`src/rtl/seq_divider_if.sv`:
```
// Handshake and operand/result bundle for seq_divider.
//   master (host) : drives start, a, b; observes c, r, dz, busy, done
//   slave (divider): observes start, a, b; drives c, r, dz, busy, done
//   start  request a division (accepted only while busy=0)
//   a, b   dividend / divisor, sampled on the accepting edge
//   c, r   quotient / remainder of the last completed operation
//   dz     divide-by-zero flag of the last completed operation
//   busy   division in progress
//   done   one-cycle strobe when c, r, dz become valid
interface seq_divider_if #(
    parameter int WIDTH = 24
);
    logic             start;
    logic [WIDTH-1:0] a;
    logic [WIDTH-1:0] b;
    logic [WIDTH-1:0] c;
    logic [WIDTH-1:0] r;
    logic             dz;
    logic             busy;
    logic             done;

    modport master (
        output start, a, b,
        input  c, r, dz, busy, done
    );

    modport slave (
        input  start, a, b,
        output c, r, dz, busy, done
    );
endinterface

```
`src/rtl/seq_divider.sv`:
```
// Sequential unsigned restoring divider, one quotient bit per clock.
// Ports:
//   clk    rising-edge clock
//   rst_n  synchronous active-low reset
//   bus    seq_divider_if slave modport (start/a/b in, c/r/dz/busy/done out)
//
// state | meaning
// IDLE  | waiting for start
// CALC  | iterating, one shift-subtract step per edge
// DONE  | one-cycle result strobe; a new start is accepted here too
module seq_divider #(
    parameter int WIDTH = 24
) (
    input  logic         clk,
    input  logic         rst_n,
    seq_divider_if.slave bus
);
    localparam int CW = (WIDTH > 2) ? $clog2(WIDTH) : 1;

    typedef enum logic [1:0] {
        IDLE,
        CALC,
        DONE
    } state_t;

    state_t           state_q;
    logic [WIDTH-1:0] q_q;
    logic [WIDTH-1:0] b_q;
    // Partial remainder. It is always below the divisor after a step, so
    // its MSB would be permanently zero and is not stored.
    logic [WIDTH-1:0] p_q;
    logic [CW-1:0]    cnt_q;
    logic [WIDTH-1:0] c_q;
    logic [WIDTH-1:0] r_q;
    logic             dz_q;
    logic             busy_q;
    logic             done_q;

    logic [WIDTH:0]   p_shift_d;
    logic             p_ge_d;
    logic [WIDTH-1:0] p_diff_d;
    logic [WIDTH-1:0] p_d;
    logic [WIDTH-1:0] q_d;
    logic             accept_d;

    always_comb begin
        p_shift_d = {p_q, q_q[WIDTH-1]};
        p_ge_d    = (p_shift_d >= {1'b0, b_q});
        // When the subtraction is taken the true difference is below the
        // divisor, so truncating to WIDTH bits loses nothing.
        p_diff_d  = p_shift_d[WIDTH-1:0] - b_q;
        p_d       = p_ge_d ? p_diff_d : p_shift_d[WIDTH-1:0];
        q_d       = {q_q[WIDTH-2:0], p_ge_d};
        accept_d  = bus.start && !busy_q;
    end

    always_ff @(posedge clk) begin
        if (!rst_n) begin
            state_q <= IDLE;
            q_q     <= '0;
            b_q     <= '0;
            p_q     <= '0;
            cnt_q   <= '0;
            c_q     <= '0;
            r_q     <= '0;
            dz_q    <= 1'b0;
            busy_q  <= 1'b0;
            done_q  <= 1'b0;
        end else begin
            done_q <= 1'b0;
            case (state_q)
                IDLE, DONE: begin
                    state_q <= IDLE;
                    if (accept_d) begin
                        if (bus.b != '0) begin
                            q_q     <= bus.a;
                            b_q     <= bus.b;
                            p_q     <= '0;
                            cnt_q   <= '0;
                            busy_q  <= 1'b1;
                            state_q <= CALC;
                        end else begin
                            c_q     <= '1;
                            r_q     <= bus.a;
                            dz_q    <= 1'b1;
                            done_q  <= 1'b1;
                            state_q <= DONE;
                        end
                    end
                end
                CALC: begin
                    p_q   <= p_d;
                    q_q   <= q_d;
                    cnt_q <= cnt_q + CW'(1);
                    if (cnt_q == CW'(WIDTH - 1)) begin
                        c_q     <= q_d;
                        r_q     <= p_d;
                        dz_q    <= 1'b0;
                        done_q  <= 1'b1;
                        busy_q  <= 1'b0;
                        state_q <= DONE;
                    end
                end
                default: begin
                    state_q <= IDLE;
                    busy_q  <= 1'b0;
                end
            endcase
        end
    end

    assign bus.c    = c_q;
    assign bus.r    = r_q;
    assign bus.dz   = dz_q;
    assign bus.busy = busy_q;
    assign bus.done = done_q;
endmodule

```
`src/flat_wrapper.sv`:
```
// flat-port wrapper written by rule: the top's interface ports become plain ports
module seq_divider_flat 
#(
    parameter int WIDTH = 24
)
  (clk, rst_n, bus_start, bus_a, bus_b, bus_c, bus_r, bus_dz, bus_busy, bus_done);
  seq_divider_if #(.WIDTH(WIDTH)) bus_i ();
  input  logic clk;
  input  logic rst_n;
  input wire logic [$bits(bus_i.start)-1:0] bus_start;
  input wire logic [$bits(bus_i.a)-1:0] bus_a;
  input wire logic [$bits(bus_i.b)-1:0] bus_b;
  output wire logic [$bits(bus_i.c)-1:0] bus_c;
  output wire logic [$bits(bus_i.r)-1:0] bus_r;
  output wire logic [$bits(bus_i.dz)-1:0] bus_dz;
  output wire logic [$bits(bus_i.busy)-1:0] bus_busy;
  output wire logic [$bits(bus_i.done)-1:0] bus_done;
  assign bus_i.start = bus_start;
  assign bus_i.a = bus_a;
  assign bus_i.b = bus_b;
  assign bus_c = bus_i.c;
  assign bus_r = bus_i.r;
  assign bus_dz = bus_i.dz;
  assign bus_busy = bus_i.busy;
  assign bus_done = bus_i.done;
  seq_divider #(.WIDTH(WIDTH)) u_core (.clk(clk), .rst_n(rst_n), .bus(bus_i));
endmodule
```
`config.mk`:
```
export PLATFORM = ihp-sg13g2
export DESIGN_NAME = seq_divider_flat
export DESIGN_NICKNAME = d
export VERILOG_FILES = /design/src/rtl/seq_divider_if.sv /design/src/rtl/seq_divider.sv /design/src/flat_wrapper.sv
export SDC_FILE = /design/constraint.sdc
export NUM_CORES = 1
export LEC_CHECK = 0
export BUFFER_PORTS_ARGS = -buffer_cell sg13g2_buf_2
export CAP_MARGIN = 0
export CORE_UTILIZATION = 40
export CTS_BUF_LIST = sg13g2_buf_16
export DETAILED_ROUTE_END_ITERATION = 8
export PLACE_DENSITY = 0.62
export RECOVER_POWER = 50
export SETUP_SLACK_MARGIN = 0.1
export SLEW_MARGIN = 20
export SYNTH_ARGS = -nofsm -noshare
export SYNTH_HDL_FRONTEND = slang
export SYNTH_SLANG_ARGS = --single-unit
```
`constraint.sdc`:
```
create_clock -name clk -period 2.2 [get_ports clk]
set_input_delay 0.44 -clock clk [delete_from_list [all_inputs] [get_ports clk]]
set_output_delay 0.44 -clock clk [all_outputs]
set_load 0.01 [all_outputs]
```
==> run metrics, run 1 <==
RSZ-0062 raised after global routing false; global-route Metal3 utilization 0.138; WL per Instance 26.3 um; final setup TNS 0 ns; GR Util All Layers 0.0876; Vias 7,101; worst skew pair latency 0.29 ns; critical path class reg2reg; RD Place Congestion 0.503; # Max-Cap Violations 0; Rows 49; buffer depth of the longest clock path 3; Syn Area/Cell 15.2 um2; Slew Limit Headroom 0.828; CP Max Fanout 6; Final Skew 0.00419 ns; outcome finished, violations left; Post-Syn Area 14,200 um2; IO Pins 102; nets 1,304; Metal3 Wirelength 14,500 um; reg2reg setup slack 0.19 ns; post-route clock period utilization 0.914; Die Y 223 um; post-route ant nets 0; yosys warns 1; Post-Syn Instances 935; Reg power frac 0.377; Pleak 1130 nW; largest net degree at the start of global routing 17; GR Layer Usage Metal4 0; Slowest-stage cell, CP dfrbpq_1; switching pwr 1.94 mW; failing checks max-fanout violations; Final min period 2.01 ns; vias in the first global route 7,392; CTS sink count 130; H-Tree Depth 5; drt total wl 32,900 um; clock share of power 0.471; Seq/Total Area, Yosys 0.449; Chip Width 223 um; DRC violations left 0; Metal2 wire length 17,500 um; Comb power frac 0.152; core area 34,800 um2; Power Density 495 nW/um2; Final Setup Violations 0; CTS Buf Count 49; Final Cell Area 18,500 um2; Total Power 9.13 mW; register area 6380 um2; synthesis-to-layout area growth 30.0%; fraction of layout cells with a size suffix above 1 0.117; first-pass GRT wire length 50,300 um; worst hold path type reg2reg; Placed Instance Area 16,200 um2; maximum vdd drop 5.75 mV; critical path required time 2.35 ns; area of the multi-input gates 7030 um2; Metal4 WL post-DR 937 um; Top Usage Layer GRT Metal2; fin util 0.531; initial core utilization 0.408; Root Driver buf_16; Overflow after GRT 0; Die ar. 49,900 um2; Switching Fraction 0.213; GR Layer Usage Metal2 0.221; Hold Buf Count CTS 0; Slew Viols, Final 0; Setup crit start kind flip-flop; initial antenna violation count 0; Synth cell types 37; Worst-path clk slew 0.02 ns; Port Buf Inserts 101; Worst setup EP type flip-flop; ordered cell list for the critical path nand2b_2, nand4_1, o21ai_1, buf_1, a221oi_1, nor3_1, o21ai_1, nand2_2, buf_4, nor2_2, xnor2_1, a21o_1, o21ai_1; tapcell count 0; hpwl dp 26,200 um; worst-margin pin slew 0.430 ns; fillers 2,010; max-fanout violation count 1; #FFs+latches synth 130; CTS tree built; final hold viol count 0; Critical Path Most Common Cell o21ai_1; Via density 5.67; number of DRC markers in iteration 0 459; drt pass-1 iters 4; Internal 7.19 mW; Arr. time, crit path 2.16 ns; fmax 497 MHz; antenna cells 0; max incr delay on CP 0.22 ns
routing by layer:
layer	part of all wire	up-vias
Metal1	-	3767
Metal2	0.53	3210
Metal3	0.44	124
Metal5	0	-
Metal4	0.028	0
critical path: cells and delay by family, from the launching register on:
family,cells,cell delay [ns]
buf+inv,2,0.25
xor+xnor,1,0.17
simple gates,5,0.62
compound gates,5,0.62
flops,1,0.22
metrics by stage:
step                      hold WS (ns)  std cells  setup slack [ns]
after floorplan                  0.287       1064             0.418
after global placement           0.281       1193             0.140
after detailed placement         0.281       1193             0.126
after CTS                        0.286       1244             0.155
after global routing             0.300       1253            0.0790
final                            0.279       1253             0.189
power by group through the flow:
stage | Sequential [mW] | Clock, mW | Combinational (mW)
floorplan | 3.42 | 0 | 1.02
global placement | 3.46 | 0 | 1.33
detailed placement | 3.47 | 0 | 1.33
CTS | 3.44 | 4.34 | 1.34
global route | 3.46 | 4.45 | 1.52
finish | 3.45 | 4.30 | 1.38
path summary, 6_finish.rpt:
path	from	to	cells after the start
max	u_core.b_q[7]	u_core.bus.r[6]	13
min	u_core.bus.r[0]	u_core.bus.r[0]	2
max reg2reg	u_core.b_q[7]	u_core.bus.r[6]	13
min reg2reg	u_core.bus.r[0]	u_core.bus.r[0]	2
what timing repair did:
action | 4_1_cts | 5_1_grt
resized for setup | 0 | 15
setup buffers | 0 | 9
endpoints found under the setup margin | 0 | 21
sequential cells by signal, indices dropped and copies added, names as in the netlist:
name,flops
u_core.b_q,24
u_core.bus.dz,1
u_core.bus.c,24
u_core.bus.done,1
u_core.cnt_q,5
u_core.q_q,24
u_core.p_q,24
u_core.state_q,2
u_core.bus.r,24
u_core.bus.busy,1
synthesized netlist by cell type:
| cell type | count | area, um2 |
|---|---|---|
| nor3_2 | 2 | 32.7 |
| nand3b_1 | 6 | 76.2 |
| nand2_2 | 2 | 21.8 |
| nand4_1 | 6 | 65.3 |
| a22oi_1 | 2 | 21.7 |
| nand2_1 | 64 | 464 |
| or4_1 | 3 | 43.5 |
| a221oi_1 | 11 | 160 |
| and4_1 | 4 | 58.1 |
| dfrbpq_1 | 130 | 6370 |
| buf_1 | 58 | 421 |
| a21oi_1 | 65 | 590 |
| tiehi | 1 | 7.26 |
| buf_4 | 6 | 87.1 |
| xor2_1 | 9 | 131 |
| nand3_1 | 28 | 254 |
| nor2b_2 | 2 | 25.4 |
| buf_2 | 14 | 127 |
| a21o_1 | 20 | 254 |
| o21ai_1 | 82 | 744 |
| or3_1 | 4 | 50.8 |
| nand2b_2 | 2 | 29.0 |
| and2_1 | 42 | 381 |
| nor3_1 | 36 | 327 |
| a21oi_2 | 2 | 29.0 |
| inv_1 | 25 | 136 |
| buf_8 | 2 | 47.2 |
| mux2_1 | 47 | 853 |
| nand2b_1 | 36 | 327 |
| nor2_1 | 130 | 943 |
| xnor2_1 | 37 | 537 |
| and3_1 | 5 | 63.5 |
| nor2_2 | 11 | 120 |
| nor2b_1 | 28 | 254 |
| nor4_2 | 1 | 21.8 |
| or2_1 | 1 | 9.07 |
| nor4_1 | 11 | 120 |
kinds of logic after synthesis:
kind of cell	after synthesis	synth area share
and+or+nand+nor	424	0.260
AOI/OAI and AO/OA	182	0.127
DFF	130	0.449
buffers and inverters	105	0.0576
muxes	47	0.0601
xor gates and xnor gates	46	0.0470
other	1	0.000511
placed cells by master (no fill, tap or decap), types with 6 or more instances in the layout:
cell type  synthesis  layout
buf_1             58     154
nor2_1           130     130
tiehi              1     130
dfrbpq_1         130     124
o21ai_1           82      82
a21oi_1           65      65
nand2_1           64      63
buf_2             14      60
buf_16             0      49
mux2_1            47      47
and2_1            42      42
nor3_1            36      37
xnor2_1           37      37
nand2b_1          36      35
nand3_1           28      28
inv_1             25      27
nor2b_1           28      25
a21o_1            20      20
a221oi_1          11      11
nor2_2            11      11
nor4_1            11      10
xor2_1             9       9
nand4_1            6       6
nand3b_1           6       6
dfrbpq_2           0       6
layout make-up:
type	instances	share of cell area
Inverter	25	0.00737
Clock buffer	49	0.120
Clock inverter	2	0.000590
Multi-Input combinational cell	699	0.381
Timing Repair Buffer	218	0.0942
Sequential cell	130	0.346
Tie cell	130	0.0511
Note: power is estimated with default switching activity, not from simulation.
==> run 2, diff against run 1 <==
--- a/config.mk
+++ b/config.mk
@@ -5,12 +5,12 @@
 export SDC_FILE = /design/constraint.sdc
 export NUM_CORES = 1
 export LEC_CHECK = 0
-export BUFFER_PORTS_ARGS = -buffer_cell sg13g2_buf_2
 export CAP_MARGIN = 0
 export CORE_UTILIZATION = 40
 export CTS_BUF_LIST = sg13g2_buf_16
 export DETAILED_ROUTE_END_ITERATION = 8
-export PLACE_DENSITY = 0.62
+export DONT_BUFFER_PORTS = 1
+export PLACE_DENSITY = 0.59
 export RECOVER_POWER = 50
 export SETUP_SLACK_MARGIN = 0.1
 export SLEW_MARGIN = 20
==> run 2 against run 1 <==
The run still ends with max-fanout violations unresolved. Sequential power hardly changed. Global-route usage down 0.13 points. Fmax up 2.3%. Clock skew increased by 0.0019 ns. Flip-flop and latch count unchanged. Critical path depth unchanged. Largest power group unchanged. Highest routed layer is now Metal5.
==> run metrics, run 2 (same netlist as run 1, synthesis figures left out) <==
outcome finished, violations left; failing checks max-fanout violations; WL per Instance 28.1 um (+7.0%); CP top delay family compound AO/OA/AOI/OAI gates; register area 6370 um2 (-0.11%); Overflow after GRT 0 (unchanged); most frequent cells in the layout nor2_1, tiehi, dfrbpq_1, buf_1, o21ai_1; number of DRC markers in iteration 0 328 (-29%); maximum vdd drop 11.2 mV (+94%); Die Y 223 um (unchanged); DRC violations left 0 (unchanged); synthesis-to-layout area growth 23.9%; CTS Buf Count 49 (unchanged); core area 34,800 um2 (unchanged); CTS sink count 130 (unchanged); Worst-path clk slew 0.02 ns (about the same); RD Place Congestion 0.512 (+1.8%); worst-margin pin slew 0.399 ns (-0.0317 ns); drt total wl 32,300 um (-1.8%); initial core utilization 0.408 (unchanged); tapcell count 0 (unchanged); worst hold path type in2reg; CP Max Fanout 5 (-1); Setup crit start kind flip-flop; final setup TNS 0 ns (unchanged); hpwl dp 25,600 um (-2.5%); area of the multi-input gates 7030 um2 (about the same); Arr. time, crit path 2.12 ns (-0.04 ns); largest net degree at the start of global routing 60 (+43); Chip Width 223 um (unchanged); Worst setup EP type flip-flop; critical path required time 2.36 ns (about the same); Die ar. 49,900 um2 (unchanged); # Max-Cap Violations 0 (unchanged); RSZ-0062 raised after global routing true; Buf/Inv on CP 2 (unchanged); Final Setup Violations 0 (unchanged); final hold viol count 0 (unchanged); Final min period 1.97 ns (-0.0446 ns); initial antenna violation count 0 (unchanged); IO Pins 102 (unchanged); H-Tree Depth 5 (unchanged); antenna cells 0 (unchanged); CTS tree built; Placed Cells 1,083 (-9.2%); Finished Layout Cells 1,150 (-8.2%); Port Buf Inserts 0 (-100%); Root Driver buf_16; ordered cell list for the critical path nand2b_1, nand4_1, o21ai_1, a21oi_1, a221oi_1, buf_2, buf_1, or4_1, and4_1, a21oi_1, xnor2_1, a21o_1, o21ai_1; fillers 1,994 (-0.80%); max incr delay on CP 0.23 ns (about the same); Rows 49 (unchanged); GR Util All Layers 0.0863 (-0.00132); max-fanout violation count 1 (unchanged); Slew Viols, Final 0 (unchanged); hold_ws 0.246 ns (-0.0331 ns); Power Density 517 nW/um2 (+4.5%); Slowest-stage cell, CP dfrbpq_1; first-pass GRT wire length 49,000 um (-2.6%); Final Skew 0.00605 ns (+0.00186 ns); drt pass-1 iters 4 (unchanged); Via density 5.83 (+2.9%); nets 1,201 (-7.9%); worst skew pair latency 0.29 ns (about the same); Pleak 1180 nW (+4.6%); post-route clock period utilization 0.894 (-0.0203); vias in the first global route 6,947 (-6.0%); Vias 6,704 (-5.6%); post-route ant nets 0 (unchanged); buffer depth of the longest clock path 3 (unchanged); fmax 508 MHz (+2.3%); fraction of layout cells with a size suffix above 1 0.0774 (-0.0391); Slew Limit Headroom 0.841 (+0.0127); critical path class reg2reg; Hold Buf Count CTS 0 (unchanged)
run 2: what timing repair did:
item,CTS,global route
resized for setup,0,13
endpoints found under the setup margin,0,37
setup buffers,0,16
endpoints found under the hold margin,0,0
run 2: path summary, 6_finish.rpt:
check                                      from          endpoint  slack (ns)  cells after the start
worst max-delay path              u_core.p_q[4]  u_core.bus.r[21]        0.23                     13
worst min register to register  u_core.cnt_q[4]   u_core.cnt_q[4]        0.31                      2
worst max register to register    u_core.p_q[4]  u_core.bus.r[21]        0.23                     13
worst min-delay path                      rst_n     u_core.b_q[5]        0.25                      1
run 2: layout make-up:
type | instances | area share
Clock inverter | 2 | 0.000619
Tie cell | 130 | 0.0536
Sequential cell | 130 | 0.362
Inverter | 25 | 0.00774
Timing Repair Buffer | 115 | 0.0499
Clock buffer | 49 | 0.126
Multi-Input combinational cell | 699 | 0.399
run 2: routing by layer:
metal   vias to the layer above  wire [um]  track usage
Metal5                        -         15            0
Metal3                      151      14700        0.139
Metal1                     3558          -            -
Metal4                        2        874            0
Metal2                     2993      16700        0.213
run 2: per-stage QoR:
stage / setup slack (ns) / util / power (mW) / area (um2)
final: 0.233 / 0.506 / 9.10 / 17600
after global routing: 0.0621 / 0.506 / 9.40 / 17600
after CTS: 0.133 / 0.502 / 9.04 / 17400
after detailed placement: 0.141 / 0.437 / 4.72 / 15200
after global placement: 0.105 / 0.437 / 4.71 / 15200
after floorplan: 0.418 / - / 4.45 / 15100
run 2: power breakdown:
part | internal [mW] | total [mW] | switching (mW)
clock network | 3.22 | 4.31 | 1.09
registers | 3.37 | 3.44 | 0.0713
logic | 0.579 | 1.35 | 0.767
total | 7.17 | 9.10 | 1.92
